$ cat src/rtl/multi_cycle_decoder.sv
// multi_cycle_decoder: control FSM for a classic multi-cycle MIPS-style datapath.
// Walks FETCH -> DECODE -> EXEC -> (MEM) -> (WB) per instruction. It times out
// stalled memory accesses and traps on unsupported opcodes or timeouts.
// Optional feature: define MULTI_CYCLE_DECODER_JUMP_EN to support the J opcode.
module multi_cycle_decoder #(
    parameter int OP_W     = 6,
    parameter int ALU_OP_W = 6,
    parameter int WAIT_MAX = 15
) (
    input  logic                clk_i,
    input  logic                rst_i,
    input  logic [OP_W-1:0]     instr_op_i,
    input  logic                zero_i,
    input  logic                mem_ready_i,
    output logic                pc_write_o,
    output logic [1:0]          pc_src_o,
    output logic                ir_write_o,
    output logic                mem_read_o,
    output logic                mem_write_o,
    output logic                reg_write_o,
    output logic                reg_dst_o,
    output logic                mem_to_reg_o,
    output logic                alu_src_b_o,
    output logic                immed_exten_o,
    output logic [ALU_OP_W-1:0] alu_op_o,
    output logic [2:0]          state_o,
    output logic                illegal_o,
    output logic                timeout_o
);

    // State encodings are visible on state_o, so they are fixed explicitly.
    typedef enum logic [2:0] {
        FETCH  = 3'd0,
        DECODE = 3'd1,
        EXEC   = 3'd2,
        MEM    = 3'd3,
        WB     = 3'd4,
        TRAP   = 3'd5
    } state_t;

    // Supported opcodes, sized to the configured opcode width.
    localparam logic [OP_W-1:0] OP_R    = OP_W'(6'b000000);
    localparam logic [OP_W-1:0] OP_ADDI = OP_W'(6'b001000);
    localparam logic [OP_W-1:0] OP_ORI  = OP_W'(6'b001101);
    localparam logic [OP_W-1:0] OP_BEQ  = OP_W'(6'b000100);
    localparam logic [OP_W-1:0] OP_LW   = OP_W'(6'b100011);
    localparam logic [OP_W-1:0] OP_SW   = OP_W'(6'b101011);
`ifdef MULTI_CYCLE_DECODER_JUMP_EN
    localparam logic [OP_W-1:0] OP_J    = OP_W'(6'b000010);
`endif

    localparam logic [7:0] WAIT_LIMIT = 8'(WAIT_MAX);

    // Registered state.
    state_t          state_q;
    state_t          state_d;
    logic [OP_W-1:0] op_q;
    logic [OP_W-1:0] op_d;
    logic [7:0]      wait_cnt_q;
    logic [7:0]      wait_cnt_d;
    logic            illegal_q;
    logic            illegal_d;
    logic            timeout_q;
    logic            timeout_d;
    logic            mem_waiting;

    // Raw decoded controls before the reset gate.
    logic                pc_write_raw;
    logic [1:0]          pc_src_raw;
    logic                ir_write_raw;
    logic                mem_read_raw;
    logic                mem_write_raw;
    logic                reg_write_raw;
    logic                reg_dst_raw;
    logic                mem_to_reg_raw;
    logic                alu_src_b_raw;
    logic                immed_exten_raw;
    logic [ALU_OP_W-1:0] alu_op_raw;

    // Operand selection shared by EXEC, MEM and WB so the ALU path stays stable.
    logic op_uses_imm;
    logic op_zero_ext;

    // True for every opcode the decoder knows how to execute.
    function automatic logic op_supported(input logic [OP_W-1:0] op);
        logic ok;
        ok = (op == OP_R) || (op == OP_ADDI) || (op == OP_ORI) ||
             (op == OP_BEQ) || (op == OP_LW) || (op == OP_SW);
`ifdef MULTI_CYCLE_DECODER_JUMP_EN
        ok = ok || (op == OP_J);
`endif
        return ok;
    endfunction

    // State, latched opcode, wait counter and sticky trap flags.
    always_ff @(posedge clk_i or negedge rst_i) begin
        if (!rst_i) begin
            state_q    <= FETCH;
            op_q       <= '0;
            wait_cnt_q <= '0;
            illegal_q  <= 1'b0;
            timeout_q  <= 1'b0;
        end else begin
            state_q    <= state_d;
            op_q       <= op_d;
            wait_cnt_q <= wait_cnt_d;
            illegal_q  <= illegal_d;
            timeout_q  <= timeout_d;
        end
    end

    // Next-state logic, opcode capture, trap causes and wait-counter update.
    always_comb begin
        state_d     = state_q;
        op_d        = op_q;
        illegal_d   = illegal_q;
        timeout_d   = timeout_q;
        mem_waiting = 1'b0;

        case (state_q)
            FETCH: begin
                if (mem_ready_i) begin
                    state_d = DECODE;
                end else if (wait_cnt_q == WAIT_LIMIT) begin
                    state_d   = TRAP;
                    timeout_d = 1'b1;
                end else begin
                    mem_waiting = 1'b1;
                end
            end
            DECODE: begin
                op_d = instr_op_i;
                if (op_supported(instr_op_i)) begin
                    state_d = EXEC;
                end else begin
                    state_d   = TRAP;
                    illegal_d = 1'b1;
                end
            end
            EXEC: begin
                case (op_q)
                    OP_R, OP_ADDI, OP_ORI: state_d = WB;
                    OP_LW, OP_SW:          state_d = MEM;
                    OP_BEQ:                state_d = FETCH;
`ifdef MULTI_CYCLE_DECODER_JUMP_EN
                    OP_J:                  state_d = FETCH;
`endif
                    default: begin
                        state_d   = TRAP;
                        illegal_d = 1'b1;
                    end
                endcase
            end
            MEM: begin
                if (mem_ready_i) begin
                    state_d = (op_q == OP_LW) ? WB : FETCH;
                end else if (wait_cnt_q == WAIT_LIMIT) begin
                    state_d   = TRAP;
                    timeout_d = 1'b1;
                end else begin
                    mem_waiting = 1'b1;
                end
            end
            WB:      state_d = FETCH;
            TRAP:    state_d = TRAP;
            default: state_d = FETCH;
        endcase

        if (state_d != state_q) begin
            wait_cnt_d = '0;
        end else if (mem_waiting) begin
            wait_cnt_d = wait_cnt_q + 8'd1;
        end else begin
            wait_cnt_d = wait_cnt_q;
        end
    end

    // Immediate-operand decode of the latched opcode.
    always_comb begin
        op_uses_imm = (op_q == OP_ADDI) || (op_q == OP_ORI) ||
                      (op_q == OP_LW)   || (op_q == OP_SW);
        op_zero_ext = (op_q == OP_ORI);
    end

    // Control outputs decoded from the state register and latched opcode.
    always_comb begin
        pc_write_raw    = 1'b0;
        pc_src_raw      = 2'd0;
        ir_write_raw    = 1'b0;
        mem_read_raw    = 1'b0;
        mem_write_raw   = 1'b0;
        reg_write_raw   = 1'b0;
        reg_dst_raw     = 1'b0;
        mem_to_reg_raw  = 1'b0;
        alu_src_b_raw   = 1'b0;
        immed_exten_raw = 1'b0;
        alu_op_raw      = '0;

        if (state_q != FETCH) begin
            alu_op_raw[OP_W-1:0] = op_q;
        end

        case (state_q)
            FETCH: begin
                mem_read_raw = 1'b1;
                if (mem_ready_i) begin
                    ir_write_raw = 1'b1;
                    pc_write_raw = 1'b1;
                    pc_src_raw   = 2'd0;
                end
            end
            EXEC: begin
                alu_src_b_raw   = op_uses_imm;
                immed_exten_raw = op_zero_ext;
                if (op_q == OP_BEQ) begin
                    pc_write_raw = zero_i;
                    pc_src_raw   = 2'd1;
                end
`ifdef MULTI_CYCLE_DECODER_JUMP_EN
                if (op_q == OP_J) begin
                    pc_write_raw = 1'b1;
                    pc_src_raw   = 2'd2;
                end
`endif
            end
            MEM: begin
                alu_src_b_raw   = op_uses_imm;
                immed_exten_raw = op_zero_ext;
                mem_read_raw    = (op_q == OP_LW);
                mem_write_raw   = (op_q == OP_SW);
            end
            WB: begin
                alu_src_b_raw   = op_uses_imm;
                immed_exten_raw = op_zero_ext;
                reg_write_raw   = 1'b1;
                reg_dst_raw     = (op_q == OP_R);
                mem_to_reg_raw  = (op_q == OP_LW);
            end
            default: begin
            end
        endcase
    end

    // Reset gates every output low at once, overriding the FETCH decode.
    always_comb begin
        pc_write_o    = rst_i & pc_write_raw;
        pc_src_o      = rst_i ? pc_src_raw : 2'd0;
        ir_write_o    = rst_i & ir_write_raw;
        mem_read_o    = rst_i & mem_read_raw;
        mem_write_o   = rst_i & mem_write_raw;
        reg_write_o   = rst_i & reg_write_raw;
        reg_dst_o     = rst_i & reg_dst_raw;
        mem_to_reg_o  = rst_i & mem_to_reg_raw;
        alu_src_b_o   = rst_i & alu_src_b_raw;
        immed_exten_o = rst_i & immed_exten_raw;
        alu_op_o      = rst_i ? alu_op_raw : '0;
        state_o       = state_q;
        illegal_o     = illegal_q;
        timeout_o     = timeout_q;
    end

endmodule

$ cat config.mk
export PLATFORM = asap7
export DESIGN_NAME = multi_cycle_decoder
export DESIGN_NICKNAME = d
export VERILOG_FILES = /design/src/rtl/multi_cycle_decoder.sv
export SDC_FILE = /design/constraint.sdc
export NUM_CORES = 1
export LEC_CHECK = 0
export BUFFER_PORTS_ARGS = -buffer_cell BUFx2_ASAP7_75t_R
export CORE_MARGIN = 1.2
export CORE_UTILIZATION = 60
export CORNER = BC
export DETAILED_ROUTE_END_ITERATION = 12
export HOLD_SLACK_MARGIN = 12.0
export MAX_ROUTING_LAYER = M5
export PLACE_DENSITY = 0.94
export REMOVE_ABC_BUFFERS = 1
export SLEW_MARGIN = 20
export SYNTH_ARGS = -nofsm -noshare
export SYNTH_HDL_FRONTEND = slang
export SYNTH_SLANG_ARGS = --single-unit
$ cat constraint.sdc
# times in ps, capacitances in fF
create_clock -name clk_i -period 530 [get_ports clk_i]
set_clock_uncertainty 20 [all_clocks]
set_input_delay 79.5 -clock clk_i [delete_from_list [all_inputs] [get_ports clk_i]]
set_output_delay 79.5 -clock clk_i [all_outputs]
set_load 1 [all_outputs]
# --- Word-level counts from Yosys, hierarchy flattened ---
# Cells that the tools add are included.
# Widths: inputs -> output; s select.
word_totals:
  reg_bits: 19
  latch_bits: 0
  ramBits: 0
  romBits: 0
  input_bits: 10
  output_inout_bits: 22
  word_cells: 87
  mem_count: 0
classes:
  addsub: 1
  multipliers: 0
  n_div: 0
  n_lt_le_gt_ge: 0
  n_eq_ne: 19
  shifts: 0
  n_mux: 31
  n_bitwise: 10
  reduce_logical: 21
op_table:
  columns: ["op", "count"]
  rows:
  - ["$eq 6x4->1 const B", 4]
  - ["$eq 6x6->1 const B", 4]
  - ["$mux 1", 16]
  - ["$mux 8", 2]
  - ["$mux 3", 5]
  - ["$pmux 3 s5", 1]
  - ["$eq 6x3->1 const B", 2]
  - ["$logic_not 6->1", 2]
  - ["$mux 6", 2]
  - ["$and 1x1->1", 9]
  - ["$pmux 3 s3", 1]
  - ["$add 8x1->8 const B", 1]
  - ["$eq 8x4->1 const B", 1]
  - ["$logic_or 1x1->1", 8]
  - ["$eq 3x2->1 const B", 2]
  - ["$eq 3x3->1 const B", 2]
  - ["$pmux 1 s2", 3]
  - ["$reduce_and 3->1", 2]
  - ["$reduce_or 3->1", 2]
  - ["$reduce_or 6->1", 1]
  - ["$ne 2x2->1 const B", 2]
  - ["$reduce_bool 2->1", 2]
  - ["$reduce_or 2->1", 2]
  - ["$eq 3x1->1 const B", 1]
  - ["other kinds (5)", 5]

# --- Depth between registers and ports, before layout ---
# Gate-level depths: netlist of run 1.
logic_depth:
  word_depth: 10
  depth_mapped: 7
  mapped_depth_nobuf: 6

# --- Worst setup path after synthesis of run 1 ---
# No wires, ideal clock.
synth_path:
  path_kind: "in2out"
  startpoint: "in rst_i"
  endpoint: "out pc_write_o"
  arrival_time_ps: 164.4
  t_required_ps: 430.5
  path_slack_ps: 266.1
  path_stages: 4
  n_path_buf: 1
  path_cell_list: "BUFx2 > AND3x1 > AND4x2 > AO21x1"
synth_via:
  elab_chain_cells: 1
synth_rtl:
  columns: ["item", "line", "text"]
  rows:
  - ["start: declaration", "11", "input logic rst_i,"]
  - ["$and 1x1->1", "246", "pc_write_o = rst_i & pc_write_raw;"]
  - ["end: declaration", "15", "output logic pc_write_o,"]
# Every way passes these cells.

# --- Worst setup path after layout of run 1 ---
layout_path:
  startpoint: "reg state_q[1], in the netlist state_o[1]"
  endpoint: "out pc_write_o"
layout_via:
  elab_chain_cells: 3
  word_cells_on_any_way: 4
  cone_classes: "eq/ne: 1; mux: 1; bitwise: 1; reduce/logical: 1"
layout_rtl:
  columns: ["item", "line", "text"]
  rows:
  - ["start: declaration", "55", "state_t state_q;"]
  - ["start signal: assignment", "104", "state_q <= state_d;"]
  - ["$eq 3x2->1 or $logic_not 3->1 (tied branches)", "203", "case (state_q)"]
  - ["$pmux 1 s2 *", "203", null]
  - ["$and 1x1->1 *", "246", null]
# Every way passes the cells marked *; elsewhere a longest branch is shown, timed or not.

==> flow_metrics.tcl, run 1 <==
set metrics [dict create \
    yosysUniqueCellTypes 37 \
    final_common_cell "BUFx2" \
    drc 0 \
    num_io_pins 32 \
    cts_root_buf "BUFx2" \
    outcome "completed" \
    powerDensity_nw_per_um2 2760 \
    fmax_ghz 3.22 \
    hold_ws_ps 26.4 \
    post_synth.cell_area_avg_um2 0.130 \
    r2r_slack_ps 264 \
    min_period_ps 311 \
    rows 21 \
    grt_pass1_vias 1551 \
    worstSetupEndpointType "output pin" \
    fin_setup_tns_ps 0 \
    grtUsageTotal 0.101 \
    numCtsBuffers 3 \
    gp_congestion 0.581 \
    die_w_um 8.26 \
    cts_tree "built" \
    period_share 0.587 \
    io_buffers 30 \
    path_class "reg -> out" \
    ys.warnings.count 1 \
    routed_wl_um 406 \
    p_leak_nw 12.9 \
    setup_viol_count_final 0 \
    start_util 0.628 \
    cts.htree.levels 1 \
    holdBufCountCts 0 \
    irDropWorstVdd_v 0.00230 \
    wl_per_cell_um 1.67 \
    cts_buffer_depth 2 \
    total_power_uw 66.6 \
    cap_violations 0 \
    grt_max_degree 28 \
    synth-main-ff-cell "DFFASRHQNx1" \
    cts_resized 0 \
    netlist_area_um2 20.6 \
    worst_path_dominant_cell_family "flip-flops" \
    grt_pass1_wl_um 677 \
    required_ps 431 \
    final_cell_mix "BUFx2, DFFASRHQNx1, TIEHIx1" \
    clk_pin_slew_ps 24 \
    seq_area_um2 7.20 \
    tightest_slew_ps 78.9 \
    synth-seq-cells 19 \
    synth_cells 158 \
    rsz0062_at_grt "no" \
    final_hold_viol_count 0 \
    async_reset_ff_frac 1.00 \
    fin_nets 212 \
    max_stage_delay_ps 71 \
    drtAntennaViolNets 0 \
    drt_iter0_markers 60 \
    crit_arrival_ps 211 \
    n_antenna_cell 0 \
    via_count 1582 \
    area_growth_pct 17.3 \
    die-area_um2 68.2 \
    dp_hpwl_um 331 \
    slew_headroom 0.753 \
    fill_cells 174 \
    worstPathBufferInverterCount 2 \
    slowest_stage "DFFASRHQNx1" \
    clk_latency_ps 34 \
    die_y_um 8.26 \
    post-cts-setup-buffers 0 \
    drive_gt1_frac 0.348 \
    core_um2 32.8 \
    critPathMaxFanout 11 \
    multi_input_comb_area_um2 11.4 \
    numClockSinks 19 \
    min_path_type "reg -> reg" \
    slew_viol_final 0 \
    first_pass_iters 4 \
    seq_area_frac_synth 0.350 \
    overflow 0 \
    path_cells "INVx2 -> AND3x1 -> AND4x2 -> AO21x1 -> BUFx2" \
    cp-start-kind "flip-flop" \
    viasPerCell 6.51 \
]
[sequential cells by signal, indices dropped and copies added, names as in the netlist]
| signal | cells |
|---|---|
| illegal_o | 1 |
| timeout_o | 1 |
| state_o | 3 |
| op_q | 6 |
| wait_cnt_q | 8 |
[where the power goes]
part           internal [mW]  switching, mW
sequential            0.0314       0.000351
clock                 0.0101         0.0163
combinational        0.00282        0.00564
[cell families after synthesis]
logic type	Yosys count	share of synthesized area
and+or+nand+nor	77	0.373
buffers and inverters	29	0.0899
AOI/OAI and AO/OA	26	0.144
DFF	19	0.350
xor gates and xnor gates	5	0.0390
other	2	0.00425
[final cells by class]
class,count,share of cell area
inverters,20,0.0380
flip-flops and latches,19,0.298
repair buffers,30,0.0906
multi-input cells,108,0.474
tie cells,20,0.0362
clock buffers,4,0.0121
well taps,42,0.0507
[per-layer routing]
metal,track usage,share of wire,up-vias,wire length (um)
M2,0.151,0.33,810,135
M4,0.0183,0.089,29,36
M1,-,-,621,-
M5,0.0304,0.044,0,18
M3,0.176,0.53,122,217
M6,-,0,0,0
M7,-,0,-,0
[synth_stat cells (all sizes together) (2+ instances only)]
library cell	instances	area share
BUF	9	0.045
NOR3	3	0.023
AND2	8	0.034
OR3	5	0.023
AND4	9	0.048
XNOR2	3	0.023
DFFASRHQN	19	0.35
XOR2	2	0.016
OR2	2	0.0085
AND3	17	0.072
AO21	12	0.052
OA211	2	0.011
OA21	4	0.020
NAND2	10	0.042
INV	20	0.045
NOR2	12	0.051
AND5	8	0.045
[worst min-delay path: stages, from the launching register on]
cell,delay [ps]
DFFASRHQNx1,40
INVx1,7
AO21x1,13
[worst paths after layout]
path                       cells past startpoint                        end                  start
min reg2reg                                    2      timeout_o$_DFFE_PN0P_  timeout_o$_DFFE_PN0P_
max                                            5                 pc_write_o   state_o[1]$_DFF_PN0_
max in group asynchronous                      1        op_q[0]$_DFFE_PN0P_                  rst_i
max reg2reg                                    6  wait_cnt_q[5]$_DFFE_PN0P_   state_o[2]$_DFF_PN0_
min                                            2      timeout_o$_DFFE_PN0P_  timeout_o$_DFFE_PN0P_
min in group asynchronous                      1  wait_cnt_q[0]$_DFFE_PN0P_                  rst_i
[through the flow]
stage / utilization / cells / cell area (um^2) / worst slack (ps)
2_1_floorplan: - / 167 / 20.4 / 280
3_3_place_gp: 0.728 / 239 / 23.9 / 222
3_5_place_dp: 0.728 / 239 / 23.9 / 219
4_1_cts: 0.737 / 243 / 24.1 / 219
5_1_grt: 0.737 / 243 / 24.1 / 212
6_report: 0.737 / 243 / 24.1 / 219
No activity file was read; power rests on OpenSTA's default activity.
==> run 2, diff against run 1 <==
--- a/config.mk
+++ b/config.mk
@@ -7,12 +7,12 @@
 export LEC_CHECK = 0
 export BUFFER_PORTS_ARGS = -buffer_cell BUFx2_ASAP7_75t_R
 export CORE_MARGIN = 1.2
-export CORE_UTILIZATION = 60
+export CORE_UTILIZATION = 50
 export CORNER = BC
 export DETAILED_ROUTE_END_ITERATION = 12
 export HOLD_SLACK_MARGIN = 12.0
 export MAX_ROUTING_LAYER = M5
-export PLACE_DENSITY = 0.94
+export PLACE_DENSITY = 0.84
 export REMOVE_ABC_BUFFERS = 1
 export SLEW_MARGIN = 20
 export SYNTH_ARGS = -nofsm -noshare
==> constraint.sdc (replaced) <==
# times in ps, capacitances in fF
create_clock -name clk_i -period 260 [get_ports clk_i]
set_clock_uncertainty 20 [all_clocks]
set_input_delay 39 -clock clk_i [delete_from_list [all_inputs] [get_ports clk_i]]
set_output_delay 39 -clock clk_i [all_outputs]
set_load 1 [all_outputs]
==> run 2 against run 1 <==
Via count is 8.2% higher. Cell count is 14% higher. Register-to-register slack worse by 250 ps. Clock power grew to 2.9 times the previous value. Worst setup slack worse by 210 ps. Hold slack worse by 13 ps. Die area is 14% higher. Total power is 140% higher. Cell area is 12% higher. Sequential share of layout area is 3.2 points lower. Largest power group is now the clock network.
==> flow_metrics.tcl, run 2 (same netlist as run 1, synthesis figures left out) <==
set metrics [dict create \
    seq_area_um2 7.20 \
    setup_slack_ps 6.83 \
    grt_pass1_wl_um 702 \
    multi_input_comb_area_um2 11.5 \
    placed_cells 256 \
    drc 0 \
    grt_max_degree 17 \
    io_buffers 30 \
    drt_iter0_markers 36 \
    cts_tree "built" \
    regMostFlops "wait_cnt_q" \
    numCtsBuffers 3 \
    cts.htree.levels 1 \
    whs_path_depth 4 \
    worstSetupEndpointType "output pin" \
    period_share 0.974 \
    rsz0062_at_grt "no" \
    fin_setup_tns_ps 0 \
    rows 23 \
    fill_cells 200 \
    clk_pin_slew_ps 25 \
    min_period_ps 253 \
    finalNonFillerCells 277 \
    tightest_slew_ps 46.9 \
    final_common_cell "BUFx2" \
    area_growth_pct 31.2 \
    final_hold_viol_count 0 \
    fin_nets 242 \
    viasPerCell 6.18 \
    fmax_ghz 3.95 \
    required_ps 201 \
    cap_violations 0 \
    grtUsageTotal 0.0907 \
    die_y_um 8.82 \
    numClockSinks 19 \
    largest_reg_flops 8 \
    die_w_um 8.82 \
    outcome "completed" \
    n_antenna_cell 0 \
    dp_hpwl_um 339 \
    cts_buffer_depth 2 \
    routed_wl_um 434 \
    setup_viol_count_final 0 \
    slew_headroom 0.853 \
    cts_root_buf "BUFx2" \
    core_um2 39.6 \
    clk_latency_ps 34 \
    critPathMaxFanout 8 \
    p_leak_nw 16.3 \
    overflow 0 \
    start_util 0.520 \
    min_path_type "in -> reg" \
    irDropWorstVdd_v 0.00234 \
    path_class "reg -> out" \
    grt_pass1_vias 1509 \
    via_count 1711 \
    drtAntennaViolNets 0 \
    die-area_um2 77.7 \
    num_io_pins 32 \
    slew_viol_final 0 \
    cp-start-kind "flip-flop" \
    reg2reg_depth 6 \
    crit_arrival_ps 194 \
    pre_cts_slack_ps 13.3 \
    wl_per_cell_um 1.57 \
    powerDensity_nw_per_um2 6030 \
    gp_congestion 0.535 \
    drive_gt1_frac 0.437 \
    final_cell_mix "BUFx2, DFFASRHQNx1, TIEHIx1" \
    first_pass_iters 3 \
]
-- run 2: cell count changes in the layout (fill, tap and decap cells not counted) --
cell | before | now
BUFx3 | 0 | 16
BUFx6f | 0 | 2
AND3x1 | 17 | 16
BUFx2 | 34 | 45
BUFx12 | 0 | 1
AND3x2 | 0 | 1
-- run 2: critical path: stages (launching register included) --
cell and delay [ps]:
DFFASRHQNx1 46, BUFx3 21, INVx2 11, AND3x1 25, AND4x2 28, AO21x1 14, BUFx2 13
-- run 2: path summary, 6_finish.rpt --
path	startpoint	to	slack [ps]
max	state_o[1]$_DFF_PN0_	pc_write_o	7
min	instr_op_i[2]	op_q[2]$_DFFE_PN0P_	14
max reg2reg	op_q[0]$_DFFE_PN0P_	wait_cnt_q[4]$_DFFE_PN0P_	10
min reg2reg	timeout_o$_DFFE_PN0P_	timeout_o$_DFFE_PN0P_	28
max in group asynchronous	rst_i	wait_cnt_q[0]$_DFFE_PN0P_	180
min in group asynchronous	rst_i	state_o[0]$_DFF_PN0_	22
-- run 2: metal layers --
metal | wire length (um) | part of all wire | vias up | GRT usage
M1 | - | - | 681 | -
M2 | 169 | 0.39 | 901 | 0.165
M3 | 199 | 0.46 | 110 | 0.129
M4 | 39 | 0.090 | 19 | 0.0101
M5 | 24 | 0.055 | 0 | 0.0375
M6 | 0 | 0 | 0 | -
M7 | 0 | 0 | - | -
-- run 2: what timing repair did --
item,CTS,global route
hold buffers,11,1
pin swaps,0,1
gates resized for setup,0,1
setup buffers,4,1
endpoints found under the hold margin,12,1
setup endpoints to repair,5,4
-- run 2: layout make-up --
cell class / count / area share
Timing Repair Buffer: 60 / 0.176
Multi-Input combinational cell: 108 / 0.424
Tap cell: 46 / 0.0497
Sequential cell: 19 / 0.267
Inverter: 20 / 0.0340
Clock buffer: 4 / 0.0167
Tie cell: 20 / 0.0324
-- run 2: metrics by stage --
step / hold slack [ps] / total power [mW] / utilization / area, um^2
finish: 13.6 / 0.163 / 0.682 / 27.0
floorplan: 2.10 / 0.0756 / - / 20.4
detailed placement: 24.0 / 0.0850 / 0.634 / 25.1
global placement: 24.0 / 0.0849 / 0.634 / 25.1
global route: 13.9 / 0.168 / 0.682 / 27.0
CTS: 12.5 / 0.163 / 0.678 / 26.8
-- run 2: where the power goes --
part,leakage (nW),switching (mW),internal [mW]
Combinational,13.9,0.0133,0.00940
Clock,0.359,0.0344,0.0415
Sequential,1.97,0.000227,0.0640
Total,16.3,0.0479,0.115
==> run 3, diff against run 2 <==
--- a/config.mk
+++ b/config.mk
@@ -6,7 +6,6 @@
 export NUM_CORES = 1
 export LEC_CHECK = 0
 export BUFFER_PORTS_ARGS = -buffer_cell BUFx2_ASAP7_75t_R
-export CORE_MARGIN = 1.2
 export CORE_UTILIZATION = 50
 export CORNER = BC
 export DETAILED_ROUTE_END_ITERATION = 12
==> run 3 against run 2 <==
Highest routed layer unchanged. Routed wire length shrank 5.3%. Combinational power barely moved. Via count is 1.3% higher. Utilization shrank 0.52 points. Clock power is essentially flat. Sequential power hardly changed. Register-to-register slack hardly changed. Sequential share of layout area rose by 0.20 points. Maximum frequency increased by 0.59%.
==> flow_metrics.tcl, run 3 (same netlist as run 1, synthesis figures left out) <==
set metrics [dict create \
    fin_setup_tns_ps 0 \
    cts_root_buf "BUFx2" \
    min_period_ps 252 \
    final_hold_viol_count 0 \
    timing.rr.end "wait_cnt_q[4]$_DFFE_PN0P_" \
    slowest_stage "DFFASRHQNx1" \
    cts_buffer_depth 2 \
    rsz0062_at_grt "no" \
    p_leak_nw 16.0 \
    drtAntennaViolNets 0 \
    core_um2 39.6 \
    drc 0 \
    die_w_um 8.42 \
    path_class "reg -> out" \
    placed_cells 258 \
    tightest_slew_ps 47.8 \
    area_growth_pct 30.2 \
    grtUsageTotal 0.0961 \
    clk_latency_ps 34 \
    slew_headroom 0.851 \
    die_y_um 8.42 \
    cts.htree.levels 1 \
    drt_iter0_markers 40 \
    grt_pass1_vias 1500 \
    drive_gt1_frac 0.430 \
    crit_arrival_ps 193 \
    cp-start-kind "flip-flop" \
    n_antenna_cell 0 \
    first_pass_iters 3 \
    fmax_ghz 3.97 \
    via_count 1733 \
    period_share 0.968 \
    numCtsBuffers 3 \
    path_cells "INVx2 -> BUFx3 -> AND3x1 -> AO21x1 -> AND2x2 -> BUFx2" \
    grt_pass1_wl_um 668 \
    critPathMaxFanout 6 \
    numClockSinks 19 \
    min_path_type "in -> async" \
    gp_congestion 0.543 \
    rows 23 \
    cts_tree "built" \
    r2r_slack_ps 10 \
    final_cell_mix "BUFx2, DFFASRHQNx1, TIEHIx1" \
    die-area_um2 70.8 \
    powerDensity_nw_per_um2 6080 \
    fill_cells 218 \
    routed_wl_um 411 \
    cts_resized 0 \
    final_common_cell "BUFx2" \
    slew_viol_final 0 \
    irDropWorstVdd_v 0.00273 \
    required_ps 201 \
    outcome "completed" \
    overflow 0 \
    fin_nets 241 \
    dp_hpwl_um 330 \
    hold_ws_ps 13.2 \
    reg2reg_from "op_q[0]$_DFFE_PN0P_" \
    viasPerCell 6.28 \
    io_buffers 30 \
    cap_violations 0 \
    wl_per_cell_um 1.49 \
    max_stage_delay_ps 59 \
    setup_viol_count_final 0 \
    regMostFlops "wait_cnt_q" \
    finalNonFillerCells 276 \
    start_util 0.520 \
    largest_reg_flops 8 \
    fin_util 0.677 \
    grt_max_degree 14 \
    reg2reg_depth 6 \
    crit_start "state_o[0]$_DFF_PN0_" \
    num_io_pins 32 \
    clk_pin_slew_ps 25 \
    worstSetupEndpointType "output pin" \
]
run 3: metrics by stage:
step | total power [mW] | cell area [um^2] | setup WS [ps]
2_1_floorplan | 0.0756 | 20.4 | 9.81
3_3_place_gp | 0.0849 | 25.3 | 17.0
3_5_place_dp | 0.0850 | 25.3 | 12.8
4_1_cts | 0.163 | 26.6 | 5.74
5_1_grt | 0.167 | 26.8 | 1.76
6_report | 0.163 | 26.8 | 8.32
run 3: timing repair:
item / in CTS / in global routing
setup endpoints to repair: 3 / 2
endpoints found under the hold margin: 12 / 0
hold buffers: 11 / 0
setup buffers: 1 / 2
run 3: area by class of cell:
type / count / area, um^2 / area share
timing repair buffer: 59 / 4.56 / 0.170
tie: 20 / 0.875 / 0.0326
multi-input combinational: 108 / 11.4 / 0.427
sequential: 19 / 7.20 / 0.269
inverter: 20 / 0.919 / 0.0343
clock buffer: 4 / 0.452 / 0.0169
tap: 46 / 1.34 / 0.0501
run 3: worst max-delay path, delay by kind of cell (launching register included):
| family | cells | cell delay (ps) |
|---|---|---|
| AND/OR/NAND/NOR | 2 | 35 |
| flip-flops | 1 | 59 |
| buffers and inverters | 3 | 50 |
| AO/OA/AOI/OAI | 1 | 14 |
run 3: routing by layer:
metal | up-vias | routed length (um) | track usage | share of wire
M1 | 679 | - | - | -
M2 | 908 | 154 | 0.173 | 0.37
M3 | 126 | 195 | 0.139 | 0.47
M4 | 20 | 48 | 0.0234 | 0.12
M5 | 0 | 13 | 0.0252 | 0.032
M6 | 0 | 0 | - | 0
M7 | - | 0 | - | 0
run 3: worst max path at each step:
stage / endpoint / slack, ps / depth (start not counted)
floorplan: wait_cnt_q[2]$_DFFE_PN0P_ / 10 / 6
finish: mem_read_o / 8 / 6
CTS: pc_write_o / 6 / 5
global route: mem_read_o / 2 / 6
detailed placement: wait_cnt_q[2]$_DFFE_PN0P_ / 13 / 6
global placement: wait_cnt_q[4]$_DFFE_PN0P_ / 17 / 6
run 3: report_power, final:
group / switching [mW] / leakage (nW) / internal (mW)
Clock: 0.0347 / 0.359 / 0.0416
Combinational: 0.0133 / 13.6 / 0.00920
Sequential: 0.000225 / 1.97 / 0.0640
Total: 0.0482 / 16.0 / 0.115
